==> src/rtl/stepper_pkg.sv <==
// Shared definitions for the stepper phase decoder: the half-step phase table,
// the FSM state type and the pattern decode helper.
package stepper_pkg;

  localparam int unsigned PHASE_IDX_W = 3;
  localparam int unsigned PATTERN_W   = 4;
  localparam int unsigned NUM_PHASES  = 8;

  localparam logic [PATTERN_W-1:0] IDLE_PATTERN = 4'b0000;

  // Entry i holds the coil pattern for half-step index i.
  localparam logic [NUM_PHASES-1:0][PATTERN_W-1:0] PHASE_TABLE = {
    4'b1001, 4'b1000, 4'b1100, 4'b0100, 4'b0110, 4'b0010, 4'b0011, 4'b0001
  };

  typedef enum logic {
    ST_UNLOCKED = 1'b0,
    ST_LOCKED   = 1'b1
  } state_e;

  typedef struct packed {
    logic                   is_phase;
    logic                   is_idle;
    logic [PHASE_IDX_W-1:0] idx;
  } phase_decode_t;

  function automatic phase_decode_t decode_phase(input logic [PATTERN_W-1:0] pattern);
    phase_decode_t d;
    d         = '0;
    d.is_idle = (pattern == IDLE_PATTERN);
    for (int unsigned i = 0; i < NUM_PHASES; i++) begin
      if (PHASE_TABLE[i] == pattern) begin
        d.is_phase = 1'b1;
        d.idx      = PHASE_IDX_W'(i);
      end
    end
    return d;
  endfunction

endpackage

==> src/rtl/signal_stable_filter.sv <==
// Two-flop synchronizer followed by a stability filter: a pattern is accepted
// once after it has been seen unchanged for FILTER_CYCLES consecutive cycles.
module signal_stable_filter
  import stepper_pkg::*;
#(
  parameter int unsigned FILTER_CYCLES = 4
) (
  input  logic                 clk,
  input  logic                 reset,
  input  logic [PATTERN_W-1:0] raw_signals,
  output logic                 accepted_valid,
  output logic [PATTERN_W-1:0] accepted_pattern
);

  localparam int unsigned CNT_W = 4;

  logic [PATTERN_W-1:0] sync1_q, sync2_q, cand_q, pattern_q;
  logic [CNT_W-1:0]     cnt_q;
  logic [CNT_W-1:0]     cnt_next;
  logic                 done_q;
  logic                 valid_q;

  assign cnt_next = cnt_q + CNT_W'(1);

  always_ff @(posedge clk) begin
    if (reset) begin
      sync1_q   <= '0;
      sync2_q   <= '0;
      cand_q    <= '0;
      pattern_q <= '0;
      cnt_q     <= '0;
      done_q    <= 1'b0;
      valid_q   <= 1'b0;
    end else begin
      sync1_q <= raw_signals;
      sync2_q <= sync1_q;
      valid_q <= 1'b0;
      if (sync2_q != cand_q) begin
        // New candidate: this cycle counts as its first sighting.
        cand_q <= sync2_q;
        cnt_q  <= CNT_W'(1);
        done_q <= (FILTER_CYCLES == 1);
        if (FILTER_CYCLES == 1) begin
          valid_q   <= 1'b1;
          pattern_q <= sync2_q;
        end
      end else if (!done_q) begin
        cnt_q <= cnt_next;
        if (cnt_next == CNT_W'(FILTER_CYCLES)) begin
          valid_q   <= 1'b1;
          done_q    <= 1'b1;
          pattern_q <= cand_q;
        end
      end
    end
  end

  assign accepted_valid   = valid_q;
  assign accepted_pattern = pattern_q;

endmodule

==> src/rtl/stepper_phase_decoder.sv <==
// Decodes filtered half-step coil patterns into position, direction, step
// timing and error status relative to a locked reference phase.
module stepper_phase_decoder
  import stepper_pkg::*;
#(
  parameter int unsigned FILTER_CYCLES  = 4,
  parameter int unsigned INTERVAL_WIDTH = 16
) (
  input  logic                      clk,
  input  logic                      reset,
  input  logic [3:0]                stepper_signals,
  input  logic                      clear_error,
  output logic [7:0]                position,
  output logic                      step_pulse,
  output logic                      dir,
  output logic [INTERVAL_WIDTH-1:0] step_interval,
  output logic                      error,
  output logic [7:0]                error_count,
  output logic                      locked
);

  logic                      acc_valid;
  logic [PATTERN_W-1:0]      acc_pattern;
  phase_decode_t             dec_c;
  logic [PHASE_IDX_W-1:0]    delta_c;
  logic                      err_event_c, step_c, step_dir_c;
  logic [7:0]                step_delta_c;

  state_e                    state_q;
  logic [PHASE_IDX_W-1:0]    ref_q;
  logic [7:0]                position_q, error_count_q;
  logic                      step_pulse_q, dir_q, error_q, locked_q;
  logic [INTERVAL_WIDTH-1:0] interval_cnt_q, step_interval_q;

  signal_stable_filter #(
    .FILTER_CYCLES(FILTER_CYCLES)
  ) u_filter (
    .clk             (clk),
    .reset           (reset),
    .raw_signals     (stepper_signals),
    .accepted_valid  (acc_valid),
    .accepted_pattern(acc_pattern)
  );

  assign dec_c   = decode_phase(acc_pattern);
  assign delta_c = dec_c.idx - ref_q;

  // Classify the accepted pattern into step / error events.
  always_comb begin
    err_event_c  = 1'b0;
    step_c       = 1'b0;
    step_dir_c   = 1'b0;
    step_delta_c = '0;
    if (acc_valid) begin
      if (!dec_c.is_phase && !dec_c.is_idle) begin
        err_event_c = 1'b1;
      end else if (dec_c.is_phase && state_q == ST_LOCKED) begin
        case (delta_c)
          3'd1: begin step_c = 1'b1; step_dir_c = 1'b1; step_delta_c = 8'd1;   end
          3'd2: begin step_c = 1'b1; step_dir_c = 1'b1; step_delta_c = 8'd2;   end
          3'd6: begin step_c = 1'b1; step_dir_c = 1'b0; step_delta_c = 8'hFE; end
          3'd7: begin step_c = 1'b1; step_dir_c = 1'b0; step_delta_c = 8'hFF; end
          3'd3, 3'd4, 3'd5: err_event_c = 1'b1;
          default: ;
        endcase
      end
    end
  end

  always_ff @(posedge clk) begin
    if (reset) begin
      state_q         <= ST_UNLOCKED;
      ref_q           <= '0;
      position_q      <= '0;
      step_pulse_q    <= 1'b0;
      dir_q           <= 1'b0;
      step_interval_q <= '0;
      interval_cnt_q  <= '0;
      error_q         <= 1'b0;
      error_count_q   <= '0;
      locked_q        <= 1'b0;
    end else begin
      step_pulse_q <= step_c;
      if (acc_valid) begin
        if (!dec_c.is_phase && !dec_c.is_idle) begin
          state_q  <= ST_UNLOCKED;
          locked_q <= 1'b0;
        end else if (dec_c.is_phase) begin
          state_q  <= ST_LOCKED;
          locked_q <= 1'b1;
          ref_q    <= dec_c.idx;
        end
      end
      if (step_c) begin
        position_q      <= position_q + step_delta_c;
        dir_q           <= step_dir_c;
        step_interval_q <= interval_cnt_q;
        interval_cnt_q  <= INTERVAL_WIDTH'(1);
      end else if (interval_cnt_q != '1) begin
        interval_cnt_q <= interval_cnt_q + INTERVAL_WIDTH'(1);
      end
      // An error event in the same cycle takes priority over clear_error.
      if (err_event_c) begin
        error_q <= 1'b1;
        if (error_count_q != 8'hFF) error_count_q <= error_count_q + 8'd1;
      end else if (clear_error) begin
        error_q <= 1'b0;
      end
    end
  end

  assign position      = position_q;
  assign step_pulse    = step_pulse_q;
  assign dir           = dir_q;
  assign step_interval = step_interval_q;
  assign error         = error_q;
  assign error_count   = error_count_q;
  assign locked        = locked_q;

endmodule
==> config.mk <==
export PLATFORM = asap7
export DESIGN_NAME = stepper_phase_decoder
export DESIGN_NICKNAME = d
export VERILOG_FILES = /design/src/rtl/stepper_pkg.sv /design/src/rtl/signal_stable_filter.sv /design/src/rtl/stepper_phase_decoder.sv
export SDC_FILE = /design/constraint.sdc
export NUM_CORES = 1
export LEC_CHECK = 0
export ABC_AREA = 1
export BUFFER_PORTS_ARGS = -buffer_cell BUFx4_ASAP7_75t_R
export CAP_MARGIN = 40
export CELL_PAD_IN_SITES_DETAIL_PLACEMENT = 0
export CELL_PAD_IN_SITES_GLOBAL_PLACEMENT = 1
export CORE_ASPECT_RATIO = 0.75
export CORE_MARGIN = 1.2
export CORE_UTILIZATION = 40
export CORNER = BC
export CTS_CLUSTER_SIZE = 10
export DETAILED_ROUTE_END_ITERATION = 10
export MAX_ROUTING_LAYER = M5
export PLACE_DENSITY_LB_ADDON = 0.1
export SLEW_MARGIN = 0
export SYNTH_ARGS = -nofsm -noshare
export SYNTH_HDL_FRONTEND = slang
export SYNTH_SLANG_ARGS = --single-unit
==> constraint.sdc <==
# times in ps, capacitances in fF
create_clock -name clk -period 535 [get_ports clk]
set_clock_uncertainty 15 [all_clocks]
set_input_delay 53.5 -clock clk [delete_from_list [all_inputs] [get_ports clk]]
set_output_delay 53.5 -clock clk [all_outputs]
set_load 0.5 [all_outputs]
Word-level counts from Yosys, hierarchy flattened
Index checks and enable logic that the tools add are counted.
{"block": "totals", "elab_cells": 105, "register_bits": 77}
{"block": "classes", "bitwise": 3, "muxes": 41, "addsub": 5, "eq_ne": 20, "reduce_logical": 18}
{"op": "8-bit one-hot mux with 4 select lines", "count": 1}
{"op": "1-bit two-way mux", "count": 31}
{"op": "8-bit two-way mux", "count": 3}
{"op": "3-bit two-way mux", "count": 6}
{"op": "16-bit by 1-bit adder with 16-bit output, second input constant", "count": 1}
{"op": "16-bit inequality test, second input constant", "count": 1}
{"op": "3-bit equality test, second input constant", "count": 4}
{"op": "4-bit equality test, first input constant", "count": 3}
{"op": "8-bit by 1-bit adder with 8-bit output, second input constant", "count": 1}
{"op": "8-bit adder", "count": 1}
{"op": "2-bit by 4-bit equality test with 1-bit output, first input constant", "count": 2}
{"op": "3-bit by 4-bit equality test with 1-bit output, first input constant", "count": 2}
{"op": "8-bit inequality test, second input constant", "count": 1}
{"op": "3-bit by 2-bit equality test with 1-bit output, second input constant", "count": 2}
{"op": "3-bit AND reduction", "count": 2}
{"op": "2-bit nonzero test", "count": 3}
{"op": "2-bit OR reduction", "count": 3}
{"op": "3-bit OR reduction", "count": 2}
{"op": "4-bit by 1-bit adder with 4-bit output, second input constant", "count": 1}
{"op": "1-bit by 4-bit equality test with 1-bit output, first input constant", "count": 1}
{"op": "4-bit by 3-bit equality test with 1-bit output, second input constant", "count": 1}
{"op": "4-bit logical NOT", "count": 1}
{"op": "4-bit inequality test", "count": 1}
{"op": "2-bit AND reduction", "count": 2}
{"op": "7 further kinds", "count": 11}

Depth between registers and ports, before layout
Gate-level depths: netlist of the first run.
{"block": "logic_depth", "depth_word": 16, "ltp_mapped": 19, "mapped_depth_nobuf": 18}

Modules after synthesis
Synthesis of the first run repeated with hierarchy kept, for this count alone.
{"block": "hier_totals", "hier_cells": 447, "hier_area_um2": 59.282}
{"mod": "stepper_phase_decoder", "seq_area_each_um2": 16.038, "cells_each": 353, "area_each_um2": 45.227, "instances": 1}
{"mod": "signal_stable_filter", "seq_area_each_um2": 6.415, "cells_each": 94, "area_each_um2": 14.055, "instances": 1}

Worst setup path after synthesis of the first run
OpenSTA, ideal clock, no wires.
{"block": "synth_path", "kind": "register -> register", "from": "register u_filter.pattern_q[1], in the netlist u_filter.accepted_pattern[1]", "to": "register position_q[4], in the netlist position[4]", "synth_period_minus_slack_ps": 387.2, "n_path_buf": 1, "path_stages_with_launch": 15, "path_slack_ps": 147.8, "arrival_time_ps": 358.1, "path_cell_list": "DFFHQNx1 BUFx4f XOR2x2 NAND2x1 NAND2x1 INVx1 FAx1 INVx1 AOI21x1 NAND2x2 OAI21x1 FAx1 OA21x2 XNOR2x2 OAI21x1"}
{"block": "synth_via", "elab_chain_cells": 15, "elab_cells_between_ends": 43, "cone_classes": "add/sub (2); eq/ne (12); mux (23); reduce/logical (6)"}
{"item": "start: declaration", "line": "signal_stable_filter.sv:17", "rtl": "logic [PATTERN_W-1:0] sync1_q, sync2_q, cand_q, pattern_q;"}
{"item": "start signal: assignment", "line": "signal_stable_filter.sv:45", "rtl": "pattern_q <= sync2_q;"}
{"item": "start signal: assignment", "line": "signal_stable_filter.sv:52", "rtl": "pattern_q <= cand_q;"}
{"item": "2-bit by 4-bit equality test with 1-bit output", "line": "stepper_pkg.sv:32", "rtl": "if (PHASE_TABLE[i] == pattern) begin"}
{"item": "1-bit two-way mux", "line": "stepper_pkg.sv:32"}
{"item": "3-bit two-way mux (6 in a row)", "line": "stepper_pkg.sv:32"}
{"item": "3-bit subtractor", "line": "stepper_phase_decoder.sv:46", "rtl": "assign delta_c = dec_c.idx - ref_q;"}
{"item": "3-bit equality test, or another cell as far along", "line": "stepper_phase_decoder.sv:58", "rtl": "case (delta_c)"}
{"item": "8-bit one-hot mux with 4 select lines or 4-bit OR reduction (tied branches)"}
{"item": "8-bit two-way mux or 1-bit two-way mux (tied branches)", "line": "stepper_phase_decoder.sv:57, stepper_phase_decoder.sv:58"}
{"item": "8-bit two-way mux or 1-bit two-way mux (tied branches)", "line": "stepper_phase_decoder.sv:55, stepper_phase_decoder.sv:57"}
{"item": "8-bit two-way mux or 1-bit two-way mux (tied branches)", "line": "stepper_phase_decoder.sv:54, stepper_phase_decoder.sv:55"}
{"item": "8-bit adder or 1-bit two-way mux (tied branches)", "line": "stepper_phase_decoder.sv:95, stepper_phase_decoder.sv:54"}
{"item": "end signal: assignment", "line": "stepper_phase_decoder.sv:95", "rtl": "position_q <= position_q + step_delta_c;"}
{"item": "end: declaration", "line": "stepper_phase_decoder.sv:31", "rtl": "logic [7:0] position_q, error_count_q;"}
Several ways; a longest one is shown, not always the timed one.
A chain may end at the register's enable or synchronous reset.

Final worst setup path of the first run
{"block": "layout_path", "from": "register u_filter.pattern_q[2], in the netlist u_filter.accepted_pattern[2]", "to": "register interval_cnt_q[2]"}
{"block": "layout_via", "elab_chain_cells": 16, "elab_cells_between_ends": 39, "cone_classes": "add/sub (1); eq/ne (12); mux (19); reduce/logical (7)"}
{"item": "2-bit by 4-bit equality test with 1-bit output", "line": "stepper_pkg.sv:32"}
{"item": "1-bit two-way mux", "line": "stepper_pkg.sv:32"}
{"item": "3-bit two-way mux (6 in a row)", "line": "stepper_pkg.sv:32"}
{"item": "3-bit subtractor", "line": "stepper_phase_decoder.sv:46"}
{"item": "3-bit equality test, or another cell as far along", "line": "stepper_phase_decoder.sv:58"}
{"item": "4-bit OR reduction (no line)"}
{"item": "1-bit two-way mux", "line": "stepper_phase_decoder.sv:58"}
{"item": "1-bit two-way mux", "line": "stepper_phase_decoder.sv:57", "rtl": "end else if (dec_c.is_phase && state_q == ST_LOCKED) begin"}
{"item": "1-bit two-way mux *", "line": "stepper_phase_decoder.sv:55", "rtl": "if (!dec_c.is_phase && !dec_c.is_idle) begin"}
{"item": "1-bit two-way mux *", "line": "stepper_phase_decoder.sv:54", "rtl": "if (acc_valid) begin"}
{"item": "2-bit OR reduction (no line) *"}
{"item": "end signal: assignment", "line": "stepper_phase_decoder.sv:100", "rtl": "interval_cnt_q <= interval_cnt_q + INTERVAL_WIDTH'(1);"}
{"item": "end: declaration", "line": "stepper_phase_decoder.sv:33", "rtl": "logic [INTERVAL_WIDTH-1:0] interval_cnt_q, step_interval_q;"}
Mark *: on every way between the ends. The rest lies on a longest branch, timed or not.

==> results of run 1 <==
worst max-delay path, cell delays in order, from the launching register on:
cell and delay [ps]:
DFFHQNx1 62, XOR2x2 35, NAND2x1 11, NAND2x1 10, INVx1 9, FAx1 69, INVx1 20, AOI21x1 25
NAND2x2 31, NAND2x1 13, NOR2x1 38, INVx1 44, AO21x1 26, AOI21x1 10
worst max path at each step:
stage / start / end / slack (ps) / cells past startpoint
after global placement: u_filter.accepted_pattern[2] / interval_cnt_q[2] / 107 / 13
after CTS: u_filter.accepted_pattern[2] / interval_cnt_q[2] / 101 / 13
final: u_filter.accepted_pattern[2] / interval_cnt_q[2] / 100 / 13
after detailed placement: u_filter.accepted_pattern[2] / interval_cnt_q[5] / 101 / 13
after global routing: u_filter.accepted_pattern[2] / interval_cnt_q[2] / 79 / 13
after floorplan: u_filter.accepted_pattern[1] / position[4] / 148 / 14
flip-flops by register name, summed over array words and instances, names as in the netlist:
signal	count
u_filter.cand_q	4
u_filter.accepted_valid	1
step_interval	16
dir	1
error_count	8
position	8
error	1
ref_q	3
interval_cnt_q	16
locked	1
u_filter.sync1_q	4
u_filter.done_q	1
u_filter.accepted_pattern	4
u_filter.sync2_q	4
step_pulse	1
u_filter.cnt_q	4
power groups by stage:
| stage | combinational (W) | sequential, W | clock (W) |
|---|---|---|---|
| 2_1_floorplan | 0.0000211 | 0.000230 | 0 |
| 3_3_place_gp | 0.0000224 | 0.000231 | 0 |
| 3_5_place_dp | 0.0000224 | 0.000231 | 0 |
| 4_1_cts | 0.0000224 | 0.000223 | 0.000167 |
| 5_1_grt | 0.0000235 | 0.000223 | 0.000173 |
| 6_report | 0.0000223 | 0.000223 | 0.000164 |
per-layer routing:
metal / track usage [%] / share of wire, %
M3: 9.46 / 39
M4: 2.68 / 6.3
M6: - / 0
M2: 15.7 / 52
M5: 1.78 / 2.4
M7: - / 0
cell families after synthesis:
| family | Yosys count | synth area share, % |
|---|---|---|
| DFF | 77 | 40.1 |
| xor gates and xnor gates | 24 | 6.88 |
| buffers and inverters | 93 | 8.44 |
| AOI/OAI and AO/OA | 95 | 19.2 |
| adders and majority gates | 2 | 0.729 |
| and+or+nand+nor | 145 | 24.6 |
placed cells by master, fill, tap and decap left out, types with 3 or more instances in the layout:
| cell | Yosys | routed |
|---|---|---|
| INVx1 | 78 | 78 |
| AOI21x1 | 14 | 14 |
| AND3x1 | 14 | 14 |
| NOR2x1 | 41 | 41 |
| OAI22x1 | 4 | 4 |
| OA21x2 | 18 | 18 |
| NAND3x1 | 5 | 5 |
| OA211x2 | 7 | 7 |
| XOR2x2 | 22 | 22 |
| AO22x1 | 15 | 15 |
| BUFx4 | 0 | 51 |
| OAI21x1 | 20 | 20 |
| NAND2x1 | 48 | 48 |
| AND2x2 | 24 | 24 |
| AO21x1 | 16 | 16 |
| DFFHQNx1 | 77 | 77 |
| NAND2x2 | 3 | 3 |
cell type report:
| type | instances | area share (%) |
|---|---|---|
| Clock inverter | 2 | 0.231 |
| Tap cell | 74 | 3.42 |
| Timing Repair Buffer | 43 | 6.92 |
| Inverter | 79 | 5.49 |
| Sequential cell | 77 | 35.5 |
| Clock buffer | 13 | 2.82 |
| Multi-Input combinational cell | 266 | 45.6 |
through the flow:
step	util (%)	hold slack [ps]	cells	total power (W)
finish	46.5	6.03	554	0.000409
global route	46.5	2.12	554	0.000419
CTS	46.5	4.46	554	0.000412
detailed placement	45.1	18.1	539	0.000253
global placement	45.1	18.0	539	0.000253
floorplan	-	17.8	436	0.000251
==> flow_results.org, run 1 <==
** Power and ir drop
- Switching portion of total power :: 22.8%
- Dividing total power by cell area gives a power density of 6470 mW/mm^2.
- Switching power summed over all nets :: 0.0000933 W
- Clock group share of total power :: between 40% and 50%
- Worst vdd rail ir drop :: just over 0.002 V
- Share of power burned in registers :: 54.5%
- In this run, the combinational gates consume 5.4% of the power.
- In this run the static leakage power is about 41 nW.
- Cell internal power was estimated by the tool at between 0.0003 and 0.0004 W.

** Route
- Number of optimization iterations in the first detailed-route pass :: 2
- The detailed router put a total of between 400 and 500 um of wire on M2.
- Via/cell ratio :: a little over 6
- After the first detailed-routing iteration, the DRC count stood at 58.
- In this run the remaining antenna-violating nets after routing total 0.
- Routed length on M4 :: 60 um
- WL final :: around 960 um
- Summed over all nets, wire length on M3 after detailed routing comes to about 380 um.
- Routed wire per std cell :: approximately 1.7 um
- Residual DRC count :: 0
- Overall via count from detail_route :: approximately 3,400

** Hold path
- The worst hold path passes through 2 cells.
- End point of the worst hold path :: u_filter.sync1_q[1]
- In this run the worst hold path is classified as primary input to register.
- In this run the most critical hold path is launched from stepper_signals[1].

** Critical path
- For flop-to-flop paths, the worst setup slack is between 100 and 150 ps.
- Kind of start point of the critical path :: register
- STA classifies the critical path endpoint as a register.
- At the worst endpoint, the required time is between 500 and 600 ps.
- Endpoint of the worst register-to-register path :: interval_cnt_q[2]
- Maximum fanout count along the critical path :: 15
- Category of the critical setup timing path :: register to register
- In this run the critical register-to-register path is launched from u_filter.accepted_pattern[2].
- For the worst flop-to-flop path, the logic depth is 13.
- For the worst setup path, the data arrival time is about 460 ps.

** Die
- From bottom edge to top edge, the die measures approximately 13 um.
- Die footprint :: around 200 um^2
- Number of rows in the core area :: 37
- In this run the count of I/O pins placed on the die edge is 43.
- Horizontal die dimension :: 16.1 um
- Initial core utilization :: between 40% and 50%
- In this run the standard cell core region covers approximately 140 um^2.

** Clock network
- In this run, CTS created clock tree buffers numbering 9.
- The clock reaches the later pin of the worst-skew pair after 48 ps.
- The root buffer cell chosen for the clock tree is BUFx4.
- In this run the number of H-tree levels came out at 3.
- TritonCTS built the clock tree.
- The clock passes through at most 2 buffers.
- Post-CTS repair changed the size of 0 cells.
- After clock tree synthesis, the setup repair step added 0 buffers.
- Clock transition at the registers of the reported paths :: 18 ps
- Number of clock sinks seen by CTS :: 77
- CTS Hold Buffers Added :: 0

** Finish
- The post-route netlist has between 20% and 30% of its cells at a drive strength greater than 1.
- Area of the multi-input gates :: around 29 um^2
- 0 antenna diodes ended up in the layout.
- After filler insertion, the fill cell instance count of the layout stands at around 700.
- Combined flip-flop and latch cell area :: between 20 and 25 um^2
- Number of nets at the end of the flow :: between 400 and 500
- Area Growth Syn to Fin :: 12.9%
- Final Cell Area :: between 60 and 70 um^2

** Timing
- Setup slack after layout :: around 100 ps
- Slew Limit Headroom :: around 64%
- Summed over all failing endpoints, the final setup total negative slack is 0 ps.
- The routed design could run at a clock period as short as between 400 and 500 ps.
- Achievable Freq :: ~2.3 GHz
- Setup violations remaining at the end of the flow were counted as 0.
- The number of max-slew violations in the final report came to 0.
- Measured slew at the worst slew-check pin :: between 100 and 150 ps
- Setup repair after global routing missed its margin :: false
- Dividing the final minimum period by the clock period gives between 80% and 90%.
- Final count of hold timing violations :: 0

** Synth
- Largest cells by area after synthesis :: DFFHQNx1, NAND2x1, NOR2x1
- The share of the Yosys chip area taken by registers is between 40% and 50%.
- Of all flip-flops after synthesis, the portion carrying an async set or reset was 0%.
- Synth cell types :: 32
- For this run, the number of Yosys warnings is 1.
- After synthesis the cells add up to ~56 um^2.
- Synth Net Count :: 445
- Per-instance average area after synthesis :: between 0.1 and 0.15 um^2
- Total of flip-flops plus latches after synthesis :: 77
- The largest total area in the synthesized netlist belongs to DFFHQNx1.
- Post-synth top area share :: 40.1%
- For this run, the leading register cell type out of synthesis is DFFHQNx1.
- Yosys instantiated no cell more often than INVx1.
- After technology mapping, the gate count stands at approximately 440.
- Commonest cells in the netlist :: INVx1, DFFHQNx1, NAND2x1

** Placed design
- Routability congestion estimate from global placement :: slightly below 0.6
- OpenSTA, run right after detailed placement, puts the worst setup slack at between 100 and 150 ps.
- Port buffering added 42 buffers.
- Estimated wirelength of the detail-placed design :: 711 um
- Standard cell area after detailed placement :: 61.3 um^2

** GRT
- The first global-routing pass estimated 1560 um of wire.
- Entering global routing, the biggest net connects 22 pins.
- Global routing finished with a remaining overflow of 0.
- Vias in the first global route :: between 3,000 and 4,000
- Global routing used between 7 and 8% of the available tracks.

** Flow run
- Maxcap violations :: 0

** Outcome
- The run finished with clean final reports.
Power figures use the tool's default switching activity.
==> run 2: changes to the inputs <==
ABC_AREA = 0   (was 1)
clock period = 450 ps   (was 535 ps; I/O delays follow)
==> run 2 against run 1 <==
Effect of this change:
- critical path type unchanged
- fmax is 3.0% higher
- sequential power is 19% higher
- combinational power is 17% higher
- clock power is 27% higher
- worst setup slack worse by 72 ps
- first-iteration DRC count is 1.7% lower
- synthesized cell count is 5.7% lower
- area after synthesis is 2.7% lower
- power is 22% higher
- hold slack worse by 1.7 ps
- cell area is 2.3% lower
- register-to-register slack worse by 72 ps
==> flow_results.org, run 2 <==
** Critical path
- The path depth of the worst reg2reg path was 15 (+2).
- The worst setup path is launched from a register.
- The maximum fanout along the worst path is 7 (-8).
- Critical path data required time :: 474 ps (-84 ps)
- Endpoint of the worst register-to-register path :: position[6]
- Source of the worst register-to-register timing path :: u_filter.accepted_pattern[3]
- Flop-to-flop setup slack :: 28 ps (-72 ps)
- Critical path launch point :: u_filter.accepted_pattern[3]
- Setup crit end kind :: register
- Category of the critical setup timing path :: register to register
- The signal arrival time at the worst endpoint came to 446 ps (-12 ps).

** Power and ir drop
- Worst vdd rail ir drop :: 0.00238 V (+18%)
- The static leakage was 43.2 nW (+5.8%).
- The power per unit of standard cell area was 8100 mW/mm^2 (+25%).

** Timing
- The worst-margin pin slew is 68.9 ps (-46.8 ps).
- The part of the cycle the worst path needs is 93.8% (+13 points).
- The shortest clock period the worst path allows after layout came to 422 ps (-12.6 ps).
- Final count of hold timing violations :: 0 (unchanged)
- Achievable Freq :: 2.37 GHz (+3.0%)
- Setup repair after global routing missed its margin :: false
- The number of max-slew violations in the final report is 0 (unchanged).
- Total setup violations reported at the end of the flow :: 0 (unchanged)
- The worst slew margin relative to its limit was 78.5% (+15 points).
- The final sum of negative setup slack was 0 ps (unchanged).

** Clock network
- Num CTS Buffers :: 9 (unchanged)
- The count of clock tree sinks was 77 (unchanged).
- The later-pin clock latency in the skew report is 47 ps (about the same).
- Root Buffer Master :: BUFx4
- CTS tree :: done
- CTS-repair resized insts :: 0 (unchanged)
- The maximum level of the CTS H-tree came to 3 (unchanged).
- Buffers from clock root to sink, at most :: 2 (unchanged)
- The CTS clock-pin slew for the worst setup and hold paths was 17 ps (about the same).
- Number of buffers added for setup after CTS :: 0 (unchanged)

** Placed design
- The HPWL after detailed placement is 643 um (-9.6%).
- Routability congestion estimate from global placement :: 0.573 (-3.4%)
- PortBufs :: 42 (unchanged)

** Die
- Initial core utilization :: 41.8% (+0.65 points)
- The number of core rows was 36 (-2.7%).
- The count of boundary I/O pins was 43 (unchanged).
- The die footprint was 198 um^2 (-2.3%).
- Standard cell core area :: 130 um^2 (-4.2%)
- The horizontal die dimension came to 15.9 um (-1.2%).
- The vertical die dimension was 12.5 um (-1.1%).

** Finish
- The number of nets in the finished design was 462 (-4.7%).
- The area occupied by multi-input gates is 27.5 um^2 (-4.5%).
- Final Util :: 47.4% (+0.96 points)
- Leading cell types in the layout, fill and taps excluded :: DFFHQNx1, INVx1, BUFx4, NAND2x1
- # diodes :: 0 (unchanged)
- Share of post-route cells with drive strength above 1 :: 39.5% (+11 points)
- Area Growth Syn to Fin :: 13.4%
- The sequential standard cell area was 22.5 um^2 (unchanged).
- Most common library cell in the layout ignoring fill and taps :: DFFHQNx1
- The fill cell total of the finished layout is 656 (-7.2%).

** Synth
- The mapped cell area was 54.4 um^2 (-2.7%).
- Commonest cells in the netlist :: DFFHQNx1, INVx1, NAND2x1
- The number of warnings printed during yosys synthesis came to 1 (unchanged).
- Cell taking the most area after synthesis :: DFFHQNx1
- Post-synth top area share :: 41.2% (+1.1 points)
- Primary flip-flop cell chosen by synthesis mapping :: DFFHQNx1
- The instance count of the mapped netlist is 411 (-5.7%).
- Total of flip-flops plus latches after synthesis :: 77 (unchanged)
- The post-synthesis async set-or-reset flop share came to 0% (unchanged).
- By area the synthesized netlist is led by DFFHQNx1, OA211x2, NAND2x1.
- Per-instance average area after synthesis :: 0.132 um^2 (+3.2%)
- The number of nets produced by synthesis was 420 (-5.6%).
- In the post-synthesis netlist, the cell with the most instances is DFFHQNx1.
- Sequential fraction of the synthesis area :: 41.2% (+1.1 points)
- The unique cell type count in the Yosys netlist came to 42 (+31%).

** Hold path
- The worst hold path belongs to the class primary input to register.
- The worst hold path terminates at u_filter.cand_q[0].
- Cell depth of the worst min-delay path :: 2 (unchanged)
- In this run the most critical hold path is launched from reset.

** Route
- The average wire per cell in the routed design is 1.64 um (-4.7%).
- Via/cell ratio :: 6.27 (+2.9%)
- The first-pass iteration count of the detailed router was 3 (+1).
- DRT antenna net count :: 0 (unchanged)
- The violation count after the first detailed-route iteration was 57 (-1.7%).
- Residual DRC count :: 0 (unchanged)
- WL final :: 871 um (-8.8%)
- The total number of vias is 3,324 (-1.6%).

** Outcome
- The run finished with clean final reports.

** GRT
- The total routing usage reported by global routing was 7.45% (-0.34 points).
- Aggregate global routing overflow :: 0 (unchanged)
- The maximum number of pins on one net before global-route repair came to 36 (+64%).
- Vias in the first global route :: 3,127 (-1.7%)
- The global-route wire length before repair came to 1450 um (-7.0%).

** Flow run
- The number of maximum-capacitance violations came to 0 (unchanged).
[run 2: cell type report]
class	count	area share, %
Clock buffer	15	3.38
Multi-Input combinational cell	257	44.6
Timing Repair Buffer	51	8.12
Inverter	57	4.06
Sequential cell	77	36.4
Clock inverter	1	0.118
Tap cell	72	3.40
[run 2: kinds of logic (layout without fill, tap and decap cells)]
family          count (synthesis)  after routing  share of synthesized area [%]
simple gates                  163            163                           27.9
xor+xnor                       27             27                           8.11
compound gates                 65             65                           13.8
fa+ha+maj                       2              2                          0.750
buf+inv                        77            124                           8.22
flops                          77             77                           41.2
[run 2: report_power, final]
part | internal [W] | switching, W | total [W] | leakage (nW)
clock | 0.000119 | 0.0000897 | 0.000209 | 1.82
sequential | 0.000261 | 0.00000406 | 0.000265 | 12.6
combinational | 0.0000135 | 0.0000127 | 0.0000262 | 28.8
total | 0.000394 | 0.000106 | 0.000500 | 43.2
[run 2: routing by layer]
layer / GRT usage (%) / vias to the layer above / wire (um)
M6: - / 0 / 0
M4: 2.49 / 30 / 52
M7: - / - / 0
M5: 1.83 / 0 / 30
M1: - / 1418 / -
M3: 9.22 / 112 / 353
M2: 14.7 / 1764 / 434
[run 2: how the worst max path moves through the flow]
stage	slack, ps	to	depth (start not counted)
2_1_floorplan	31	position[6]	15
3_3_place_gp	31	position[6]	15
5_1_grt	15	position[6]	14
3_5_place_dp	27	position[6]	15
4_1_cts	30	position[6]	15
6_report	28	position[6]	15
[run 2: metrics by stage]
stage | power [W] | hold slack, ps | cell area [um^2] | std cells | setup slack, ps
2_1_floorplan | 0.000298 | 17.8 | 54.4 | 411 | 31.1
3_3_place_gp | 0.000300 | 18.3 | 59.3 | 510 | 30.9
3_5_place_dp | 0.000300 | 18.1 | 59.3 | 510 | 26.8
4_1_cts | 0.000505 | 1.67 | 61.7 | 530 | 29.9
5_1_grt | 0.000513 | 1.09 | 61.7 | 530 | 14.7
6_report | 0.000500 | 4.30 | 61.7 | 530 | 28.1
[run 2: worst max-delay path, cell delays in order (launching register included)]
cell and delay (ps):
DFFHQNx1 58, OR2x6 29, AND3x4 21, NOR2x1 10, FAx1 53, INVx1 25, AND2x2 23, OA211x2 26
AOI211x1 12, AND2x2 20, FAx1 23, OR4x1 34, OR3x1 21, AO21x1 18, XNOR2x1 9, AND2x2 16
[run 2: timing repair]
item | 4_1_cts | 5_1_grt
endpoints found under the hold margin | 4 | 0
hold buffers | 4 | 0
endpoints found under the setup margin | 0 | 0
==> run 3: changes to the inputs <==
CORE_MARGIN = 0.5   (was 1.2)
SLEW_MARGIN = 20   (was 0)
clock period = 526 ps   (was 450 ps; I/O delays follow)
==> run 3 against run 2 <==
Effect of this change:
- die area down 19%
- utilization decreased by 1.7 points
- non-clock buffer count down 6
- critical path type unchanged
- routed wire length is 1.6% lower
- hold slack improved by 0.43 ps
- highest routed layer unchanged
- critical endpoint unchanged
- global-route usage increased by 1.7 points
- critical path depth is 1 lower
- register-to-register slack improved by 50 ps
==> flow_results.org, run 3 (synthesis gave the netlist of run 2 again) <==
** Finish
- Share of post-route cells with drive strength above 1 :: 38.7% (-0.80 points)
- Most common library cell in the layout ignoring fill and taps :: DFFHQNx1
- # diodes :: 0 (unchanged)
- The top cell types in the final layout, fill and taps aside, are DFFHQNx1, INVx1, BUFx4, NAND2x1.
- From synthesis to final layout, the design area changed by 12.5%.
- The number of nets in the finished design came to 456 (-1.3%).
- The cell area after layout came to 61.2 um^2 (-0.85%).

** Route
- The total number of vias came to 3,261 (-1.9%).
- The violation count after the first detailed-route iteration is 54 (-5.3%).
- The total wire length after detailed routing was 857 um (-1.6%).
- Highest routing layer actually used :: M5
- The wire length on M3 came to 342 um (-3.1%).
- Wire length the detailed router placed on M2 :: 444 um (+2.3%)
- The first-pass iteration count of the detailed router was 3 (unchanged).
- Routed length on M4 :: 52 um (unchanged)
- The number of nets with antenna violations after routing was 0 (unchanged).
- The number of design rule violations left after detail routing is 0 (unchanged).
- The average wire per cell in the routed design was 1.63 um (-0.86%).
- The ratio of routed vias to standard cells is 6.20 (-1.1%).

** Clock network
- The later-pin clock latency in the skew report is 48 ps (about the same).
- TritonCTS built the clock tree.
- Number of buffers added for setup after CTS :: 0 (unchanged)
- CTS-repair resized insts :: 0 (unchanged)
- Number of clock sinks seen by CTS :: 77 (unchanged)
- CTS placed an instance of BUFx4 at the clock tree root.
- CTS Hold Buffers Added :: 0 (-4)
- The number of buffers created by CTS is 9 (unchanged).
- The buffer levels on the longest clock path is 2 (unchanged).
- Clock transition at the registers of the reported paths :: 19 ps (+2 ps)
- The maximum level of the CTS H-tree was 3 (unchanged).

** Critical path
- In this design, the critical path's most frequently occurring cell is FAx1.
- Category of the critical setup timing path :: register to register
- For this design, the slowest cell found on the critical path is DFFHQNx1.
- The worst setup path is captured at a register.
- The maximum fanout along the worst path was 19 (+12).
- In this run the critical register-to-register path is launched from u_filter.accepted_pattern[1].
- Critical path launch point :: u_filter.accepted_pattern[1]
- Number of buffer and inverter instances along the worst setup path :: 1 (unchanged)
- Kind of start point of the critical path :: register
- Cell chain of the critical path :: OR2x6 > AND3x4 > NOR2x1 > FAx1 > INVx1 > OR3x2 > NOR2x2 > OR2x2 > FAx1 > OR4x1 > OR3x1 > AO21x1 > XNOR2x1 > AND2x2
- Critical path data required time :: 552 ps (+78 ps)
- The highest cell delay on the worst timing path was 68 ps (+10 ps).
- Broken down by cell family, the worst path's largest delay share belongs to simple AND/OR/NAND/NOR gates.
- Signal arrival time at the worst endpoint :: 474 ps (+28 ps)

** Placed design
- Routability congestion estimate from global placement :: 0.582 (+1.7%)
- The number of buffer cells added on primary ports is 42 (unchanged).
- The instance area at placement came to 59.4 um^2 (about the same).
- Estimated wirelength of the detail-placed design :: 629 um (-2.1%)

** Timing
- The worst-margin pin slew came to 73.1 ps (+4.18 ps).
- The final setup violation count was 0 (unchanged).
- The final sum of negative setup slack came to 0 ps (unchanged).
- Slew Limit Headroom :: 77.2% (-1.3 points)
- The shortest clock period the worst path allows after layout is 448 ps (+26.2 ps).
- The number of endpoints with negative hold slack in the final report came to 0 (unchanged).
- The maximum frequency from static timing analysis came to 2.23 GHz (-5.8%).
- Setup repair after global routing missed its margin :: false
- Final hold slack :: 4.73 ps (+0.427 ps)
- The number of max-slew violations in the final report was 0 (unchanged).
- The part of the cycle the worst path needs was 85.2% (-8.6 points).

** Power and ir drop
- The clock power share is 37.0% (-4.7 points).
- The power after layout was 0.000395 W (-21%).
- Switching portion of total power :: 24.5% (+3.2 points)
- The maximum resistive drop on vdd was 0.00192 V (-19%).
- Logic gate share of total power :: 5.7% (+0.5 points)
- The static leakage came to 42.4 nW (-1.9%).
- The power per unit of standard cell area is 6460 mW/mm^2 (-20%).
- Share of power burned in registers :: 57.3% (+4.3 points)
- Switching power summed over all nets :: 0.0000969 W (-9.0%)
- Internal power :: 0.000299 W (-24%)

** Outcome
- The run finished with clean final reports.

** Die
- The initial standard-cell utilization of the core came to 40.7% (-1.1 points).
- Horizontal die dimension :: 14.5 um (-8.8%)
- The vertical die dimension is 11.1 um (-11%).
- The number of core rows was 37 (+2.8%).
- The standard cell core area is 134 um^2 (+2.8%).
- Number of placed I/O pins :: 43 (unchanged)
- The die footprint was 161 um^2 (-19%).

** GRT
- The global-route wire length before repair came to 1420 um (-2.1%).
- The maximum number of pins on one net before global-route repair is 23 (-36%).
- Vias in the first global route :: 3,050 (-2.5%)
- The total congestion overflow after global routing is 0 (unchanged).
- Total global-route track usage :: 9.10% (+1.7 points)

** Hold path
- Source of the worst hold timing path :: stepper_signals[0]
- The tightest min-delay check is of the primary input to register type.

** Flow run
- The number of maximum-capacitance violations is 0 (unchanged).
-- run 3: layout make-up --
class,count,area [um^2]
timing repair buffer,45,4.72
fill,696,72.6
clock buffer,12,1.30
clock inverter,4,0.569
inverter,57,2.51
tap,74,2.16
multi-input combinational,257,27.5
sequential,77,22.5
-- run 3: final timing paths --
path         cells past startpoint  slack (ps)                   to
max                             14          78          position[6]
min reg2reg                      1          18  u_filter.sync2_q[1]
max reg2reg                     14          78          position[6]
min                              2           5  u_filter.sync1_q[0]
-- run 3: metrics by stage --
stage	instances	setup slack (ps)	utilization, %
floorplan	411	107	-
global placement	508	87.0	44.1
detailed placement	510	77.8	44.4
CTS	526	78.8	45.8
global route	526	63.0	45.8
finish	526	78.0	45.8
-- run 3: per-layer routing --
layer	track usage (%)	vias up
M1	-	1406
M2	18.7	1733
M3	10.9	96
M4	3.26	26
M5	1.96	0
M6	-	0
M7	-	-
-- run 3: power by group through the flow --
| stage | registers (W) | clock network [W] | logic [W] |
|---|---|---|---|
| floorplan | 0.000234 | 0 | 0.0000204 |
| global placement | 0.000235 | 0 | 0.0000215 |
| detailed placement | 0.000235 | 0 | 0.0000224 |
| CTS | 0.000227 | 0.000151 | 0.0000225 |
| global route | 0.000227 | 0.000157 | 0.0000235 |
| finish | 0.000227 | 0.000146 | 0.0000223 |
